[src/rtl/icache_ctrl_multiline_if.sv]
// Bus bundle between the multi-line icache controller and its environment
// (fetch-stage UFP, tag/data datapath, DFP arbiter).
// Optional perf-counter signals exist only when ICACHE_PERF_CNT_EN is defined.
interface icache_ctrl_multiline_if #(
    parameter int MAX_LINES = 2,
    parameter int IDX_W     = (MAX_LINES > 1) ? $clog2(MAX_LINES) : 1,
    parameter int NL_W      = $clog2(MAX_LINES + 1)
`ifdef ICACHE_PERF_CNT_EN
    , parameter int CNT_W   = 32
`endif
);
    // UFP side
    logic             cache_read_request;
    logic [NL_W-1:0]  req_lines;
    logic             ready;
    logic             ufp_resp;

    // datapath side
    logic             cache_hit;
    logic             sram_array_csb0;
    logic             write_from_mem;
    logic             save_sram_dout;
    logic [IDX_W-1:0] line_idx;

    // DFP side
    logic             dfp_read;
    logic             dfp_write;
    logic             dfp_resp;

`ifdef ICACHE_PERF_CNT_EN
    logic             perf_clr;
    logic [CNT_W-1:0] hit_count;
    logic [CNT_W-1:0] miss_count;
`endif

    // Controller view: serves requests and drives the datapath/DFP controls.
    modport slave (
        input  cache_read_request, req_lines, cache_hit, dfp_resp,
`ifdef ICACHE_PERF_CNT_EN
        input  perf_clr,
        output hit_count, miss_count,
`endif
        output dfp_read, dfp_write, sram_array_csb0, write_from_mem,
               save_sram_dout, line_idx, ready, ufp_resp
    );

    // Environment view: issues requests and reports hit/DFP status.
    modport master (
        output cache_read_request, req_lines, cache_hit, dfp_resp,
`ifdef ICACHE_PERF_CNT_EN
        output perf_clr,
        input  hit_count, miss_count,
`endif
        input  dfp_read, dfp_write, sram_array_csb0, write_from_mem,
               save_sram_dout, line_idx, ready, ufp_resp
    );
endinterface

[src/rtl/icache_ctrl_multiline.sv]
// Instruction-cache controller for fetches spanning 1..MAX_LINES consecutive
// cachelines. Each line is checked in turn through a single-port SRAM; a miss
// fills that line from the DFP, re-reads it, and resumes checking.
// Optional hit/miss perf counters: define ICACHE_PERF_CNT_EN.
module icache_ctrl_multiline #(
    parameter int MAX_LINES = 2,
    parameter int IDX_W     = (MAX_LINES > 1) ? $clog2(MAX_LINES) : 1,
    parameter int NL_W      = $clog2(MAX_LINES + 1)
`ifdef ICACHE_PERF_CNT_EN
    , parameter int CNT_W   = 32
`endif
) (
    input logic                     clk,
    input logic                     rst,
    icache_ctrl_multiline_if.slave  bus
);

    typedef enum logic [1:0] {
        IDLE,
        CHECK,
        FETCH,
        FETCH_WAIT
    } state_t;

    state_t           state, state_n;
    logic [IDX_W-1:0] line_idx, line_idx_n;
    logic [NL_W-1:0]  nlines, nlines_n;
    logic             last_line;
    logic             accept;

    // A zero span still fetches one line; oversize spans saturate at MAX_LINES.
    function automatic logic [NL_W-1:0] clamp_lines(input logic [NL_W-1:0] n);
        if (n == '0)
            return NL_W'(1);
        else if (n > NL_W'(MAX_LINES))
            return NL_W'(MAX_LINES);
        else
            return n;
    endfunction

    assign last_line    = (NL_W'(line_idx) == (nlines - NL_W'(1)));
    assign bus.line_idx = line_idx;

    // State, line index and latched span registers.
    // NOTE: sequential state uses non-blocking (<=) so every register samples
    // pre-edge values; blocking here would create order-dependent races.
    always_ff @(posedge clk or posedge rst) begin
        if (rst) begin
            state    <= IDLE;
            line_idx <= '0;
            nlines   <= NL_W'(1);
        end else begin
            state    <= state_n;
            line_idx <= line_idx_n;
            nlines   <= nlines_n;
        end
    end

    // Next-state and output decode; accept is shared by IDLE and the final CHECK.
    always_comb begin
        // NOTE: every signal assigned here gets a default first; a path that
        // left one unassigned would infer a latch.
        state_n             = state;
        line_idx_n          = line_idx;
        nlines_n            = nlines;
        accept              = 1'b0;
        bus.dfp_read        = 1'b0;
        bus.dfp_write       = 1'b0;
        bus.sram_array_csb0 = 1'b1;
        bus.write_from_mem  = 1'b0;
        bus.save_sram_dout  = 1'b0;
        bus.ready           = 1'b0;
        bus.ufp_resp        = 1'b0;

        unique case (state)
            IDLE: begin
                bus.ready = 1'b1;
                accept    = bus.cache_read_request;
            end

            CHECK: begin
                if (bus.cache_hit) begin
                    bus.save_sram_dout = 1'b1;
                    if (last_line) begin
                        bus.ufp_resp = 1'b1;
                        bus.ready    = 1'b1;
                        accept       = bus.cache_read_request;
                        if (!bus.cache_read_request) begin
                            line_idx_n = '0;
                            state_n    = IDLE;
                        end
                    end else begin
                        bus.sram_array_csb0 = 1'b0;
                        line_idx_n          = line_idx + IDX_W'(1);
                    end
                end else begin
                    state_n = FETCH;
                end
            end

            FETCH: begin
                bus.dfp_read = 1'b1;
                if (bus.dfp_resp) begin
                    bus.write_from_mem  = 1'b1;
                    bus.sram_array_csb0 = 1'b0;
                    state_n             = FETCH_WAIT;
                end
            end

            FETCH_WAIT: begin
                bus.sram_array_csb0 = 1'b0;
                state_n             = CHECK;
            end

            default: state_n = IDLE;
        endcase

        if (accept) begin
            bus.sram_array_csb0 = 1'b0;
            line_idx_n          = '0;
            nlines_n            = clamp_lines(bus.req_lines);
            state_n             = CHECK;
        end
    end

`ifdef ICACHE_PERF_CNT_EN
    logic             recheck;
    logic [CNT_W-1:0] hit_cnt, miss_cnt;

    assign bus.hit_count  = hit_cnt;
    assign bus.miss_count = miss_cnt;

    // Saturating hit/miss counters; the CHECK right after a fill is not a hit.
    always_ff @(posedge clk or posedge rst) begin
        if (rst) begin
            recheck  <= 1'b0;
            hit_cnt  <= '0;
            miss_cnt <= '0;
        end else begin
            recheck <= (state == FETCH_WAIT);
            if (bus.perf_clr) begin
                hit_cnt  <= '0;
                miss_cnt <= '0;
            end else if (state == CHECK) begin
                if (bus.cache_hit && !recheck && (hit_cnt != '1))
                    hit_cnt <= hit_cnt + CNT_W'(1);
                if (!bus.cache_hit && (miss_cnt != '1))
                    miss_cnt <= miss_cnt + CNT_W'(1);
            end
        end
    end
`endif

endmodule

[src/flat_wrapper.sv]
// flat-port wrapper written by rule: the top's interface ports become plain ports
module icache_ctrl_multiline_flat 
#(
    parameter int MAX_LINES = 2,
    parameter int IDX_W     = (MAX_LINES > 1) ? $clog2(MAX_LINES) : 1,
    parameter int NL_W      = $clog2(MAX_LINES + 1)

)
  (clk, rst, bus_cache_read_request, bus_req_lines, bus_cache_hit, bus_dfp_resp, bus_dfp_read, bus_dfp_write, bus_sram_array_csb0, bus_write_from_mem, bus_save_sram_dout, bus_line_idx, bus_ready, bus_ufp_resp);
  icache_ctrl_multiline_if #(.MAX_LINES(MAX_LINES), .IDX_W(IDX_W), .NL_W(NL_W)) bus_i ();
  input logic clk;
  input logic rst;
  input wire logic [$bits(bus_i.cache_read_request)-1:0] bus_cache_read_request;
  input wire logic [$bits(bus_i.req_lines)-1:0] bus_req_lines;
  input wire logic [$bits(bus_i.cache_hit)-1:0] bus_cache_hit;
  input wire logic [$bits(bus_i.dfp_resp)-1:0] bus_dfp_resp;
  output wire logic [$bits(bus_i.dfp_read)-1:0] bus_dfp_read;
  output wire logic [$bits(bus_i.dfp_write)-1:0] bus_dfp_write;
  output wire logic [$bits(bus_i.sram_array_csb0)-1:0] bus_sram_array_csb0;
  output wire logic [$bits(bus_i.write_from_mem)-1:0] bus_write_from_mem;
  output wire logic [$bits(bus_i.save_sram_dout)-1:0] bus_save_sram_dout;
  output wire logic [$bits(bus_i.line_idx)-1:0] bus_line_idx;
  output wire logic [$bits(bus_i.ready)-1:0] bus_ready;
  output wire logic [$bits(bus_i.ufp_resp)-1:0] bus_ufp_resp;
  assign bus_i.cache_read_request = bus_cache_read_request;
  assign bus_i.req_lines = bus_req_lines;
  assign bus_i.cache_hit = bus_cache_hit;
  assign bus_i.dfp_resp = bus_dfp_resp;
  assign bus_dfp_read = bus_i.dfp_read;
  assign bus_dfp_write = bus_i.dfp_write;
  assign bus_sram_array_csb0 = bus_i.sram_array_csb0;
  assign bus_write_from_mem = bus_i.write_from_mem;
  assign bus_save_sram_dout = bus_i.save_sram_dout;
  assign bus_line_idx = bus_i.line_idx;
  assign bus_ready = bus_i.ready;
  assign bus_ufp_resp = bus_i.ufp_resp;
  icache_ctrl_multiline #(.MAX_LINES(MAX_LINES), .IDX_W(IDX_W), .NL_W(NL_W)) u_core (.clk(clk), .rst(rst), .bus(bus_i));
endmodule
[config.mk]
export PLATFORM = ihp-sg13g2
export DESIGN_NAME = icache_ctrl_multiline_flat
export DESIGN_NICKNAME = d
export VERILOG_FILES = /design/src/rtl/icache_ctrl_multiline_if.sv /design/src/rtl/icache_ctrl_multiline.sv /design/src/flat_wrapper.sv
export SDC_FILE = /design/constraint.sdc
export NUM_CORES = 1
export LEC_CHECK = 0
export BUFFER_PORTS_ARGS = -buffer_cell sg13g2_buf_4
export CAP_MARGIN = 10
export CORE_AREA = 20 20 83 86
export CTS_CLUSTER_DIAMETER = 60
export DETAILED_ROUTE_END_ITERATION = 8
export DIE_AREA = 0 0 103 106
export GPL_TIMING_DRIVEN = 0
export PLACE_DENSITY = 0.3
export SLEW_MARGIN = 10
export SYNTH_ARGS = -nofsm -noshare
export SYNTH_HDL_FRONTEND = slang
export SYNTH_SLANG_ARGS = --single-unit
[constraint.sdc]
create_clock -name clk -period 0.8 [get_ports clk]
set_input_delay 0.08 -clock clk [delete_from_list [all_inputs] [get_ports clk]]
set_output_delay 0.08 -clock clk [all_outputs]
set_load 0.01 [all_outputs]
# [After elaboration in Yosys (flattened, before gate mapping)]
# Index checks and enable logic that the tools add are counted.
# Widths: inputs -> output; s select.
[totals] elab_cells=50 reg_bits=5 out_inout_bits=8
[op_classes] mux=29 n_addsub=2 n_eq_ne=8 reduce_logical=7 magnitude_cmp=1
[op_table] op="$mux 1" n=18
[op_table] op="$mux 2" n=7
[op_table] op="$pmux 2 s3" n=1
[op_table] op="$eq 2x2->1 const B" n=2
[op_table] op="$logic_not 2->1" n=2
[op_table] op="$ne 4x2->1 const B" n=1
[op_table] op="$ne 4x3->1 const B" n=1
[op_table] op="$pmux 1 s2" n=2
[op_table] op="$reduce_and 4->1" n=1
[op_table] op="$reduce_bool 2->1" n=2
[op_table] op="$reduce_bool 4->1" n=1
[op_table] op="$ne 3x2->1 const B" n=1
[op_table] op="$ne 3x3->1 const B" n=1
[op_table] op="$pmux 1 s3" n=1
[op_table] op="$reduce_and 3->1" n=1
[op_table] op="$eq 1x2->1" n=1
[op_table] op="$eq 2x1->1 const B" n=1
[op_table] op="$gt 2x2->1 const B" n=1
[op_table] op="$sub 2x1->2 const B" n=1
[op_table] op="$add 1x1->1 const B" n=1

# [Logic depth before layout (Yosys ltp)]
# Gate-level depths: netlist (run 1).
[depth] depth_word=7 ltp_mapped=4 mapped_depth_nobuf=4

# [Worst setup path after synthesis (run 1)]
# Ideal clock, no wire load.
[synth_timing] kind="flip-flop to flip-flop" from="register u_core.line_idx (netlist: u_core.bus.line_idx)" to="register u_core.nlines[0]" setup_time_ps=119 period_less_slack_ps=773 path_slack_ps=27 path_buffers=0 arrival_time_ps=654 stages_incl_launch_ff=5 path_cell_list="dfrbpq_1 -> and3_1 -> or2_1 -> a22oi_1 -> a21o_1"
[synth_between] elab_chain_len=4
[synth_lines] element="start: declaration" line_no="icache_ctrl_multiline.sv:26" text="logic [IDX_W-1:0] line_idx, line_idx_n;"
[synth_lines] element="start signal: assignment" line_no="icache_ctrl_multiline.sv:54" text="line_idx <= line_idx_n;"
[synth_lines] element="$eq 1x2->1" line_no="icache_ctrl_multiline.sv:41" text="assign last_line = (NL_W'(line_idx) == (nlines - NL_W'(1)));"
[synth_lines] element="$mux 1" line_no="icache_ctrl_multiline.sv:84" text="if (last_line) begin"
[synth_lines] element="$mux 1" line_no="icache_ctrl_multiline.sv:82" text="if (bus.cache_hit) begin"
[synth_lines] element="$pmux 1 s2" line_no="icache_ctrl_multiline.sv:75" text="unique case (state)"
[synth_lines] element="end signal: assignment" line_no="icache_ctrl_multiline.sv:55" text="nlines <= nlines_n;"
[synth_lines] element="end: declaration" line_no="icache_ctrl_multiline.sv:27" text="logic [NL_W-1:0] nlines, nlines_n;"
# Every way passes these cells.
# A chain may end at the register's enable or synchronous reset.

# [Final worst setup path (run 1)]
[layout_timing] from="register u_core.nlines[1]" to="output bus_sram_array_csb0"
[layout_between] elab_chain_len=6
[layout_lines] element="$sub 2x1->2 *" line_no="icache_ctrl_multiline.sv:41"
[layout_lines] element="$eq 1x2->1 *" line_no="icache_ctrl_multiline.sv:41"
[layout_lines] element="$mux 1" line_no="icache_ctrl_multiline.sv:84"
[layout_lines] element="$mux 1" line_no="icache_ctrl_multiline.sv:82"
[layout_lines] element="$pmux 1 s3 or $pmux 1 s2 (tied branches)" line_no="icache_ctrl_multiline.sv:75"
[layout_lines] element="$mux 1 *" line_no="icache_ctrl_multiline.sv:118" text="if (accept) begin"
[layout_lines] element="end: declaration" line_no="flat_wrapper.sv:19" text="output wire logic [$bits(bus_i.sram_array_csb0)-1:0] bus_sram_array_csb0;"
# Mark *: on every way between the ends. The rest lies on a longest branch, timed or not.

==> impl_metrics.ini, run 1 <==
[clocking]
cts_buffer_depth = 2
cts_tree = done
worstSkewPairLatency_ps = 140
cts-htree-levels = 1
cts_hold_buf = 0
clk_root_buffer_cell = buf_2
clk_pin_slew_ps = 40
cts_num_sinks = 5
numCtsBuffers = 3

[sta]
setup_violations = 8
hold_viol = 0
drv_fanout = 0
max_slew_margin_pct = 94.3
worst_slack_ps = -129
tns_ps = -604
finalCritPeriodShare_pct = 116
period_minus_slack_ps = 929
drv_slew = 0
fmax_mhz = 1080
skew_ps = 1.30
rsz0062_at_grt = true
whs_ps = 177
tightest_slew_ps = 143

[worst_setup_path]
crit_path_max_fanout = 3
criticalPathCategory = flip-flop to output pin
path_delay_family = simple AND/OR/NAND/NOR gates
slowest_stage = dfrbpq_2
start_kind = flip-flop
slowest_delay_ps = 190
end_kind = output pin
arrival_ps = 850
cp.required_ps = 720
critPathBufInv = 1
worst-r2r-setup-slack_ps = -110
crit_chain = and3_1, or2_1, and2_1, or3_1, buf_4

[final_layout]
fin_util_pct = 24.2
final_nets = 77
n_antenna_cell = 0
mostFrequentLayoutCell = buf_1
drive_gt1_share_pct = 37.7
fillers = 288
final_cell_mix = buf_1, buf_4, and2_1
fin_area_um2 = 914
instances_no_fill = 69
area_growth_pct = 60.0

[logic_synthesis]
synthXorXnorAreaFrac_pct = 0
syn_nets = 46
yosys.area_share.simple_pct = 33.3
synth_compound_area_share_pct = 15.9
synth_area_leaders = dfrbpq_1, and2_1, o21ai_1
ys_seq_area_share_pct = 42.9
synthMuxAreaShare_pct = 3.49
synth_cell_types = 18
postSynthCellCount = 39
ys_warn_count = 1
yosysTopAreaCell = dfrbpq_1
synth_area_um2 = 572
ys_ff_latch = 5
synth_top_area_share_pct = 42.9
synth_comb_area_leader = simple AND/OR/NAND/NOR gates
syn_avg_cell_area_um2 = 14.7

[status]
violations = setup timing
status = finished with violations

[power]
p_sw_uw = 443
p_seq_share_pct = 41.4
clock_power_share_pct = 9.9
p_sw_share_pct = 30.6
leakage_nw = 180
p_per_area_nw_per_um2 = 1580
total_power_mw = 1.45
ir_worst_vdd_v = 0.0124
p_int_mw = 1.00
combPwrFrac_pct = 48.7

[global_routing]
grt_max_degree = 9
grt_remaining_overflow = 0
grt_usage_pct = 2.11
antenna_found_initial = 0
grt_pass1_vias = 364
grt_pass1_wl_um = 2340

[drt]
drcViolationCount = 0
wl_metal4_um = 0
dr_total_vias = 333
wl_um = 1550
ant_nets = 0
viasPerCell = 4.83
drt_iter0_markers = 15
wl_metal3_um = 618
wl_metal2_um = 927
drt_pre_antenna_iters = 4
routedWlPerCell_um = 22.4

[placed_design]
hpwlAfterDp_um = 1090
gp_congestion = 0.510
placed_area_um2 = 746
port_buffers = 12
post-place-ws_ps = -73.9
placed_cells = 51

[die]
rows = 16
taps = 0
start_util_pct = 15.1
die_w_um = 103
ios = 15
dieHeight_um = 106
die_area_um2 = 10900
fp.coreArea_um2 = 3770

[run]
maxCapViolations = 0

[worst_hold_path]
min_path_type = input pin to flip-flop
final cells by class:
class                   count  area [um^2]  share of cell area [%]
clock inverters             1         5.44                   0.595
plain buffers               1         7.26                   0.794
inverters                   2         10.9                    1.19
multi-input cells          30          316                    34.5
repair buffers             26          287                    31.3
clock buffers               3         27.2                    2.98
tie cells                   1         7.26                   0.794
flip-flops and latches      5          254                    27.8
power groups by stage:
stage | Sequential [mW] | Combinational [mW] | Clock, mW
3_5_place_dp | 0.608 | 0.522 | 0
2_1_floorplan | 0.575 | 0.291 | 0
5_1_grt | 0.613 | 0.770 | 0.159
4_1_cts | 0.603 | 0.676 | 0.147
3_3_place_gp | 0.615 | 0.537 | 0
6_report | 0.599 | 0.705 | 0.144
sequential cells by signal (all words and copies together), names as in the netlist:
signal / flops
u_core.nlines: 2
u_core.state: 2
u_core.bus.line_idx: 1
tightest hold or removal path, stage by stage:
cell     delay (ps)
buf_4            60
nand2_1          30
a21oi_1          40
a21o_1           80
logic make-up after synthesis:
group	Yosys count
compound gates	9
flops	5
other cells	1
mux	1
simple gates	20
buf+inv	3
worst paths after layout:
kind | cells after the start | start | end
setup reg to reg | 7 | u_core.nlines[1] | u_core.state[0]
max in group asynchronous | 2 | rst | u_core.nlines[0]
setup / recovery | 5 | u_core.nlines[1] | bus_sram_array_csb0
hold reg to reg | 2 | u_core.state[0] | u_core.bus.line_idx
min in group asynchronous | 2 | rst | u_core.state[0]
hold / removal | 4 | bus_req_lines[1] | u_core.nlines[1]
repair_timing:
action	CTS	global route
setup buffers	12	3
pin swaps	5	6
endpoints found under the setup margin	9	10
gates resized for setup	8	2
cells in the mapped netlist, drive strengths merged:
library cell and n:
or3 1, nand2 1, a21o 2, or2 2, a21oi 2, inv 2
nor3 4, tielo 1, nor2b 3, o21ai 4, nor2 2, buf 1
and3 1, and2 6, a22oi 1, dfrbpq 5, mux2 1
routing by layer:
metal	vias up	share of wire, %	track usage [%]
Metal1	193	-	-
Metal2	140	60	5.70
Metal3	0	40	3.13
Metal4	0	0	0
Metal5	-	0	0
No activity file was read; power rests on OpenSTA's default activity.
==> inputs of run 2 (changes only) <==
CELL_PAD_IN_SITES_DETAIL_PLACEMENT = 1   (was unset)
CELL_PAD_IN_SITES_GLOBAL_PLACEMENT = 2   (was unset)
PLACE_DENSITY = 0.43   (was 0.3)
==> run 2 against run 1 <==
Against the previous run: the run still ends with setup timing unresolved; global-route usage increased by 0.096 points; core utilization increased by 0.29 points; non-clock buffer count increased by 3; routed wire length increased by 5.0%; clock power decreased by 5%; critical path depth unchanged; register-to-register slack about the same; count of clock-buffer cells in the layout unchanged; sequential power increased by 2%; worst hold slack improved by 13 ps; maximum frequency decreased by 1.3%; first-iteration DRC count decreased by 13%; critical path type unchanged; highest routed layer is now Metal4.
==> impl_metrics.ini, run 2 (synthesis gave the netlist of run 1 again) <==
[power]
leakage_nw = 176
combPwrFrac_pct = 48.2
ir_worst_vdd_v = 0.00882
total_power_mw = 1.44
p_sw_share_pct = 30.5
p_sw_uw = 440
clock_power_share_pct = 9.5
p_seq_share_pct = 42.3
p_per_area_nw_per_um2 = 1560
p_int_mw = 1.00

[global_routing]
grt_usage_pct = 2.21
grt_pass1_wl_um = 2510
grt_remaining_overflow = 0
grt_pass1_vias = 398
grt_max_degree = 9
antenna_found_initial = 0

[worst_setup_path]
cp.required_ps = 720
crit_path_max_fanout = 4
end_kind = output pin
criticalPathCategory = flip-flop to output pin
arrival_ps = 860
start_kind = flip-flop

[die]
start_util_pct = 15.1
ios = 15
rows = 16
die_w_um = 103
dieHeight_um = 106
fp.coreArea_um2 = 3770
die_area_um2 = 10900
taps = 0

[sta]
drv_fanout = 0
drv_slew = 0
tightest_slew_ps = 140
hold_viol = 0
max_slew_margin_pct = 94.4
finalCritPeriodShare_pct = 118
setup_violations = 6
rsz0062_at_grt = true
worst_slack_ps = -140
period_minus_slack_ps = 940
skew_ps = 2.50
fmax_mhz = 1060

[drt]
dr_total_vias = 360
wl_um = 1620
viasPerCell = 5.00
drcViolationCount = 0
wl_metal4_um = 4
ant_nets = 0
routedWlPerCell_um = 22.5
drt_iter0_markers = 13
drt_pre_antenna_iters = 2
wl_metal2_um = 949
wl_metal3_um = 670

[final_layout]
mostFrequentLayoutCell = buf_1
final_nets = 80
instances_no_fill = 72
area_growth_pct = 61.9
drive_gt1_share_pct = 34.7
n_antenna_cell = 0
final_cell_mix = buf_1, buf_4, and2_1
reg_top3 = u_core.nlines x2, u_core.state x2, u_core.bus.line_idx x1

[clocking]
worstSkewPairLatency_ps = 140
cts-htree-levels = 1
numCtsBuffers = 3
cts_num_sinks = 5
cts_buffer_depth = 2
clk_pin_slew_ps = 40
cts_tree = done
clk_root_buffer_cell = buf_2
cts_hold_buf = 0

[placed_design]
gp_congestion = 0.484
hpwlAfterDp_um = 1160
post-place-ws_ps = -62.2
placed_cells = 51
port_buffers = 12

[worst_hold_path]
min_path_type = input pin to flip-flop

[run]
maxCapViolations = 0

[status]
status = finished with violations
violations = setup timing
==> run 2: power groups by stage <==
| stage | clock, mW | combinational [mW] | sequential [mW] |
|---|---|---|---|
| 5_1_grt | 0.155 | 0.780 | 0.627 |
| 3_5_place_dp | 0 | 0.525 | 0.606 |
| 3_3_place_gp | 0 | 0.540 | 0.618 |
| 4_1_cts | 0.145 | 0.648 | 0.607 |
| 6_report | 0.137 | 0.696 | 0.611 |
| 2_1_floorplan | 0 | 0.291 | 0.575 |
==> run 2: layout make-up <==
type,instances,area [um^2]
Multi-Input combinational cell,30,316
Fill cell,296,2850
Buffer,1,7.26
Clock buffer,3,27.2
Clock inverter,1,5.44
Sequential cell,5,254
Tie cell,1,7.26
Inverter,2,10.9
Timing Repair Buffer,29,298
==> run 2: final timing paths <==
check | startpoint | to | slack, ps | cells past startpoint
setup / recovery | u_core.bus.line_idx | bus_sram_array_csb0 | -140 | 5
hold reg to reg | u_core.bus.line_idx | u_core.bus.line_idx | 400 | 3
max in group asynchronous | rst | u_core.nlines[1] | 530 | 2
hold / removal | bus_req_lines[1] | u_core.nlines[0] | 190 | 4
min in group asynchronous | rst | u_core.state[1] | 240 | 2
setup reg to reg | u_core.bus.line_idx | u_core.state[0] | -120 | 7
==> run 2: worst max-delay path: stages, from the launching register on <==
cell	delay [ps]
dfrbpq_2	190
and3_1	100
or2_1	130
and2_1	90
or3_1	130
buf_4	80
==> run 2: metrics by stage <==
stage	hold WS, ps	util [%]	instance area (um^2)	setup TNS (ps)
2_1_floorplan	231	-	572	0
3_3_place_gp	335	19.8	746	-384
3_5_place_dp	336	19.8	746	-155
4_1_cts	183	23.3	880	-581
5_1_grt	196	24.5	925	-1220
6_report	190	24.5	925	-648
==> run 2: routing by layer <==
layer | track usage (%) | part of all wire [%] | vias up
Metal1 | - | - | 202
Metal3 | 3.55 | 41 | 2
Metal2 | 5.56 | 58 | 156
Metal5 | 0 | 0 | -
Metal4 | 0 | 0.25 | 0
==> run 2: timing repair <==
| item | in CTS | in global routing |
|---|---|---|
| gates resized for setup | 5 | 3 |
| setup endpoints to repair | 9 | 10 |
| setup buffers | 12 | 5 |
| pin swaps | 5 | 4 |
| endpoints found under the hold margin | 0 | 0 |
==> inputs of run 3 (changes only) <==
BUFFER_PORTS_ARGS = -buffer_cell sg13g2_buf_2   (was -buffer_cell sg13g2_buf_4)
==> run 3 against run 2 <==
Against the previous run: routed wire length fell by 7.6%; sequential share of layout area rose by 3.5 points; sequential power rose by 2%; final cell count fell by 11%; worst hold slack got worse by 9.8 ps; register-to-register slack improved by 40 ps; largest power group is now registers; non-clock buffer count fell by 8; clock power rose by 3%; the run still ends with setup timing unresolved; critical path depth did not move; cell area fell by 11%; maximum frequency rose by 0.98%.
==> impl_metrics.ini, run 3 (synthesis gave the netlist of run 1 again) <==
[status]
status = finished with violations
violations = setup timing

[clocking]
cts_buffer_depth = 2
clk_root_buffer_cell = buf_2
cts-htree-levels = 1
worstSkewPairLatency_ps = 140
cts_hold_buf = 0
cts_tree = done
cts_num_sinks = 5
clk_pin_slew_ps = 40
numCtsBuffers = 3

[drt]
dr_total_vias = 318
viasPerCell = 4.97
wl_um = 1500
ant_nets = 0
routedWlPerCell_um = 23.4
drt_iter0_markers = 10
drt_pre_antenna_iters = 4
drcViolationCount = 0

[worst_setup_path]
cp.required_ps = 720
slowest_stage = dfrbpq_2
crit_path_max_fanout = 4
slowest_delay_ps = 200
end_kind = output pin
arrival_ps = 850
criticalPathCategory = flip-flop to output pin
crit_chain = and3_1, or2_1, and2_1, or3_1, buf_2
start_kind = flip-flop

[die]
ios = 15
fp.coreArea_um2 = 3770
start_util_pct = 15.1
dieHeight_um = 106
rows = 16
die_area_um2 = 10900
taps = 0
die_w_um = 103

[final_layout]
mostFrequentLayoutCell = buf_2
instances_no_fill = 64
final_cell_mix = buf_2, buf_1, and2_1
area_growth_pct = 43.8
reg_top3 = u_core.nlines x2, u_core.state x2, u_core.bus.line_idx x1
fillers = 302
final_nets = 72
drive_gt1_share_pct = 45.3
multiInputGateArea_um2 = 334
n_antenna_cell = 0
regArea_um2 = 254

[sta]
skew_ps = 2.07
drv_slew = 0
rsz0062_at_grt = true
setup_violations = 5
period_minus_slack_ps = 931
finalCritPeriodShare_pct = 116
max_slew_margin_pct = 94.6
tightest_slew_ps = 136
fmax_mhz = 1070
drv_fanout = 0
hold_viol = 0
worst_slack_ps = -131
tns_ps = -483

[global_routing]
grt_pass1_wl_um = 2510
grt_pass1_vias = 404
grt_max_degree = 9
grt_usage_pct = 2.23
antenna_found_initial = 0
grt_remaining_overflow = 0

[placed_design]
port_buffers = 12
placed_cells = 51
gp_congestion = 0.494
hpwlAfterDp_um = 1110

[power]
ir_worst_vdd_v = 0.00453
p_per_area_nw_per_um2 = 1630
leakage_nw = 181

[worst_hold_path]
min_path_type = input pin to flip-flop

[run]
maxCapViolations = 0
[run 3: metal layers]
metal	global-route usage [%]	up-vias	wire length, um	part of all wire, %
Metal1	-	183	-	-
Metal4	0	0	0	0
Metal5	0	-	0	0
Metal2	5.89	135	890	59
Metal3	3.42	0	609	41
[run 3: worst paths after layout]
check	startpoint	end	slack [ps]	cells past startpoint
max	u_core.bus.line_idx	bus_sram_array_csb0	-130	5
min	bus_req_lines[1]	u_core.nlines[1]	180	4
max reg2reg	u_core.bus.line_idx	u_core.nlines[0]	-80	5
min reg2reg	u_core.nlines[1]	u_core.nlines[1]	400	2
max in group asynchronous	rst	u_core.bus.line_idx	550	2
min in group asynchronous	rst	u_core.state[1]	230	2
[run 3: layout make-up]
cell class | instances | area share [%]
Clock buffer | 3 | 3.31
Inverter | 2 | 1.32
Timing Repair Buffer | 21 | 21.4
Sequential cell | 5 | 30.9
Clock inverter | 1 | 0.662
Tie cell | 1 | 0.883
Buffer | 1 | 0.883
Multi-Input combinational cell | 30 | 40.6
[run 3: through the flow]
step	util (%)	cell area (um^2)	power, mW	setup WS [ps]	hold WS, ps
2_1_floorplan	-	572	0.866	26.6	231
5_1_grt	21.8	822	1.46	-204	198
4_1_cts	21.7	820	1.34	-132	173
3_5_place_dp	18.0	680	1.06	-65.7	332
6_report	21.8	822	1.34	-131	180
3_3_place_gp	18.0	680	1.08	-89.9	333
[run 3: where the power goes]
part / internal (mW) / switching (mW)
Clock: 0.0772 / 0.0640
Combinational: 0.315 / 0.257
Sequential: 0.517 / 0.109
Total: 0.910 / 0.429
[run 3: worst max-delay path: cells and delay by family (launching register included)]
kind	cells	cell delay [ps]
AND/OR/NAND/NOR	4	430
flip-flops	1	200
buffers and inverters	1	90
[run 3: timing repair]
item / in CTS / in global routing
endpoints found under the setup margin: 9 / 10
pin swaps: 9 / 4
setup buffers: 11 / 3
resized for setup: 8 / 4
